===== src/rtl/shift_add_mul_seq.sv =====
// -----------------------------------------------------------------------------
// shift_add_mul_seq
//
// Sequential unsigned shift-and-add multiplier. One operand pair is accepted
// over a valid/ready handshake. A single shared adder then folds in one
// partial product per cycle for N cycles. The 2N-bit product is then held on a
// valid/ready output until the consumer takes it.
//
// Ports
//   clock        : single clock, rising edge
//   reset        : asynchronous, active-high reset
//   io_in_valid  : operand pair valid
//   io_in_ready  : block can accept an operand pair (IDLE)
//   io_a         : multiplicand, N bits, unsigned
//   io_b         : multiplier, N bits, unsigned
//   io_abort     : synchronous cancel while RUN or DONE
//   io_out_valid : io_result valid (DONE)
//   io_out_ready : consumer accepts the result
//   io_result    : product, 2N bits
//   io_busy      : high in RUN or DONE
// -----------------------------------------------------------------------------
module shift_add_mul_seq #(
    parameter int N = 4
) (
    input  logic           clock,
    input  logic           reset,
    input  logic           io_in_valid,
    output logic           io_in_ready,
    input  logic [N-1:0]   io_a,
    input  logic [N-1:0]   io_b,
    input  logic           io_abort,
    output logic           io_out_valid,
    input  logic           io_out_ready,
    output logic [2*N-1:0] io_result,
    output logic           io_busy
);

    localparam int CW = $clog2(N);

    typedef enum logic [1:0] {
        S_IDLE = 2'd0,
        S_RUN  = 2'd1,
        S_DONE = 2'd2
    } state_t;

    state_t           r_state;
    logic [N-1:0]     r_a;
    logic [N-1:0]     r_b;
    logic [2*N-1:0]   r_acc;
    logic [CW-1:0]    r_cnt;

    logic [2*N-1:0]   w_addend;
    logic             w_last;

    // The partial product for the current multiplier bit. The carry out of the
    // 2N-bit sum is dropped: (2^N-1)^2 always fits in 2N bits.
    assign w_addend = {{N{1'b0}}, r_a} << r_cnt;
    assign w_last   = (r_cnt == CW'(N - 1));

    always_ff @(posedge clock or posedge reset) begin
        // NOTE: state registers use non-blocking assignments so every register
        // samples pre-edge values; blocking here would create ordering races.
        if (reset) begin
            r_state <= S_IDLE;
            r_a     <= '0;
            r_b     <= '0;
            r_acc   <= '0;
            r_cnt   <= '0;
        end else begin
            case (r_state)
                S_IDLE: begin
                    // io_abort is ignored here; only the input handshake matters.
                    if (io_in_valid) begin
                        r_a     <= io_a;
                        r_b     <= io_b;
                        r_acc   <= '0;
                        r_cnt   <= '0;
                        r_state <= S_RUN;
                    end
                end
                S_RUN: begin
                    if (io_abort) begin
                        r_acc   <= '0;
                        r_cnt   <= '0;
                        r_state <= S_IDLE;
                    end else begin
                        if (r_b[r_cnt]) begin
                            r_acc <= r_acc + w_addend;
                        end
                        // Always exactly N cycles; zero multiplier bits do not
                        // shorten the run.
                        if (w_last) begin
                            r_cnt   <= '0;
                            r_state <= S_DONE;
                        end else begin
                            r_cnt <= r_cnt + CW'(1);
                        end
                    end
                end
                S_DONE: begin
                    // Abort beats the output handshake: the visible result is
                    // dropped and the accumulator cleared.
                    if (io_abort) begin
                        r_acc   <= '0;
                        r_state <= S_IDLE;
                    end else if (io_out_ready) begin
                        r_state <= S_IDLE;
                    end
                end
                // NOTE: the unused fourth encoding recovers to IDLE rather than
                // locking up the block.
                default: r_state <= S_IDLE;
            endcase
        end
    end

    // All outputs decode registers only, so no input reaches an output
    // combinationally.
    assign io_in_ready  = (r_state == S_IDLE);
    assign io_out_valid = (r_state == S_DONE);
    assign io_busy      = (r_state != S_IDLE);
    assign io_result    = r_acc;

endmodule


===== config.mk =====
export PLATFORM = ihp-sg13g2
export DESIGN_NAME = shift_add_mul_seq
export DESIGN_NICKNAME = d
export VERILOG_FILES = /design/src/rtl/shift_add_mul_seq.sv
export SDC_FILE = /design/constraint.sdc
export NUM_CORES = 1
export LEC_CHECK = 0
export BUFFER_PORTS_ARGS = -buffer_cell sg13g2_buf_2
export CAP_MARGIN = 30
export CORE_ASPECT_RATIO = 1.25
export CORE_MARGIN = 17
export CORE_UTILIZATION = 35
export DETAILED_ROUTE_END_ITERATION = 7
export GPL_TIMING_DRIVEN = 0
export PLACE_DENSITY_LB_ADDON = 0.12
export SYNTH_ARGS = -nofsm -noshare
export SYNTH_HDL_FRONTEND = slang
export SYNTH_SLANG_ARGS = --single-unit

===== constraint.sdc =====
create_clock -name clock -period 1.9 [get_ports clock]
set_clock_uncertainty 0.2 [all_clocks]
set_input_delay 0.19 -clock clock [delete_from_list [all_inputs] [get_ports clock]]
set_output_delay 0.19 -clock clock [all_outputs]
set_load 0.1 [all_outputs]

==> metrics.txt <==
number of clock sinks 20; vias 1253; CP Data Required Time 1.77 ns; synthesis-to-layout area growth 21.7%; number of cells after detailed placement 185; total chip power 0.00147 W; CTS clk-pin slew, worst paths 0.04 ns; Post-Syn Area per Cell 15.6 um^2; final number of max-transition violations 0; startpoint of the worst hold path io_in_valid; number of register bits inferred by synthesis 20; slew of the pin with the lowest slew margin 0.285 ns; number of buffers added on ports 23; number of antenna violations at the first check in global routing 0; global-route wire length before repair 7900 um; final number of hold-violating endpoints 0; most common cell after layout, fill and taps aside buf_2; Pleak 250 nW; detailed router's first-iteration violation count 57; max cap viols 0; Worst-Skew Late Latency 0.19 ns; master cell of the clock root buffer buf_4; category of the worst setup path launch point register; critical path class reg -> reg; Final Critical Period 1.77 ns; sequential-to-total area share from yosys stat 40.4%; max-fanout violation count 0; worst-case headroom to the max-slew limit 88.6%; critical-path cell with the highest stage delay dfrbpq_1; depth of the most critical reg-to-reg path 11; fraction of layout instances using a drive strength above 1 21.1%; number of vias per cell after detailed routing 6.14; post-synthesis instance area 0.00243 mm^2; main combinational cell family by area after synthesis simple AND/OR/NAND/NOR gates; Top Family by Delay on Critical Path buffers and inverters; number of remaining DRC errors 0; cts bufs inserted 5; tap cell count 0; reg2reg start r_cnt[0]; yosys synthesis warning count 1; outcome complete, no violations; final-report setup violation count 0; cell count after synthesis 156; Critical Path, Cell by Cell buf_8, buf_2, nor2b_2, a22oi_1, o21ai_1, nand3_1, buf_1, buf_1, xnor2_1, or3_1, o21ai_1; H-tree levels 2; average wire length per cell after detail routing 24.2 um; number of global-route vias before repair 1212; Largest stage delay, worst path 0.22 ns; Net count, final 219; depth of the critical timing path with buffers and inverters included 11; count of different cell masters after synthesis 30; biggest area contributors in the synthesized netlist dfrbpq_1, o21ai_1, mux2_1; worst supply voltage drop on vdd 0.00270 V; core utilization of the finished layout 44.0%; Highest Clock Rate 563 MHz; grt total ovfl 0; Critical Path End Type register; Die Y 127 um; ANT cells 0; filler-free cell count of the finished design 204; weighted congestion at the end of routability-driven global placement 0.467; antenna-violating nets left 0; Mapped Nets 169; buffer and inverter count on the worst path 4; crit share post-route 93.4%; effective utilization at floorplan 36.2%; Max Fanout on Critical Path 8; first-pass iteration count of the detailed router 4; die area 0.0138 mm^2; instance count along the most critical hold path 4; total number of placement rows 24; path type of the worst min-delay path in -> reg; clock tree from TritonCTS built; worst-case clock buffer depth 2; P per Cell Area 499 mW/mm^2; share of the synthesized area in the top cell type 40.4%; top library cells by usage in the layout, fill and taps aside buf_2, o21ai_1, dfrbpq_1; width of the die 108 um; total routed wirelength 4940 um; critical path startpoint r_cnt[0]; I/O pin cnt 24; synthesized-area fraction occupied by and/or/nand/nor cells 22.4%; Post-Place Setup Slack 0.0537 ns; xor/xnor cell area share of the yosys netlist 3.59%; detailed-placement wirelength estimate 3820 um; Primary FF master, synth dfrbpq_1; Worst EP arrival 1.64 ns; total global routing track utilization 5.26%; Compound-Gate Fraction of Synth Area 16.8%; maximum number of pins on one net before global-route repair 9; cell type contributing the most total cell area after synthesis dfrbpq_1; Core Footprint 0.00671 mm^2; fraction of synthesized area in multiplexers 11.4%; setup ws final 0.125 ns
-- metal layers --
layer   GRT usage (%)  wire [um]  vias to the layer above  part of all wire, %
Metal1              -          -                      660                    -
Metal2           15.3       2890                      554                   58
Metal3           7.03       1840                       39                   37
Metal4         0.0362        204                        0                  4.1
Metal5              0          0                        -                    0
-- sequential cells by signal, summed over array words and instances, names as in the netlist --
signal / flops
r_cnt: 2
io_result: 8
r_state: 2
r_b: 4
r_a: 4
-- cell usage after synthesis, drive strengths merged (4+ instances only) --
| cell type | count |
|---|---|
| buf | 4 |
| nor2 | 9 |
| and2 | 9 |
| a22oi | 5 |
| nand2 | 14 |
| nand2b | 6 |
| nand3 | 5 |
| a21o | 4 |
| nor2b | 7 |
| mux2 | 11 |
| inv | 12 |
| a21oi | 6 |
| o21ai | 22 |
| xnor2 | 4 |
| dfrbpq | 20 |
-- per-stage QoR --
stage,cell area (um^2),setup TNS (ns),hold slack (ns)
finish,2950,0,0.0679
floorplan,2430,0,0.0459
detailed placement,2680,0,0.111
CTS,2900,0,0.00274
global placement,2640,0,0.107
global route,2950,-0.00746,0.0977
-- worst register-to-register path, delay by kind of cell (launching register included) --
| family | cells | stage delay, ns |
|---|---|---|
| xor+xnor | 1 | 0.10 |
| flops | 1 | 0.22 |
| buf+inv | 4 | 0.41 |
| compound gates | 3 | 0.34 |
| simple gates | 3 | 0.39 |
-- repair_timing --
item	in CTS	in global routing
hold buffers	9	1
hold endpoints to repair	8	1
endpoints found under the setup margin	0	7
resized for setup	0	2
setup buffers	0	4
-- where the power goes --
part / switching [W] / internal, W
Sequential: 0.0000609 / 0.000676
Clock: 0.0000983 / 0.0000968
Combinational: 0.000321 / 0.000220
-- layout make-up --
cell class / count / area [um^2]
plain buffers: 4 / 63.5
repair buffers: 43 / 446
inverters: 12 / 67.1
clock buffers: 5 / 72.6
multi-input cells: 120 / 1320
fillers: 419 / 3750
flip-flops and latches: 20 / 980
-- logic make-up (layout without fill, tap and decap cells) --
kind of cell / Yosys count / in the layout
AO/OA/AOI/OAI: 40 / 40
XOR/XNOR: 6 / 6
buffers and inverters: 16 / 64
flip-flops: 20 / 20
multiplexers: 13 / 13
AND/OR/NAND/NOR: 61 / 61
-- path summary, 6_finish.rpt --
| check | endpoint | slack, ns |
|---|---|---|
| min reg2reg | r_b[2] | 0.12 |
| max | io_result[4] | 0.13 |
| min | r_cnt[1] | 0.07 |
| min in group asynchronous | io_result[3] | 0.21 |
| max reg2reg | io_result[4] | 0.13 |
| max in group asynchronous | r_b[1] | 0.98 |
(Power assumes the default switching activity.)
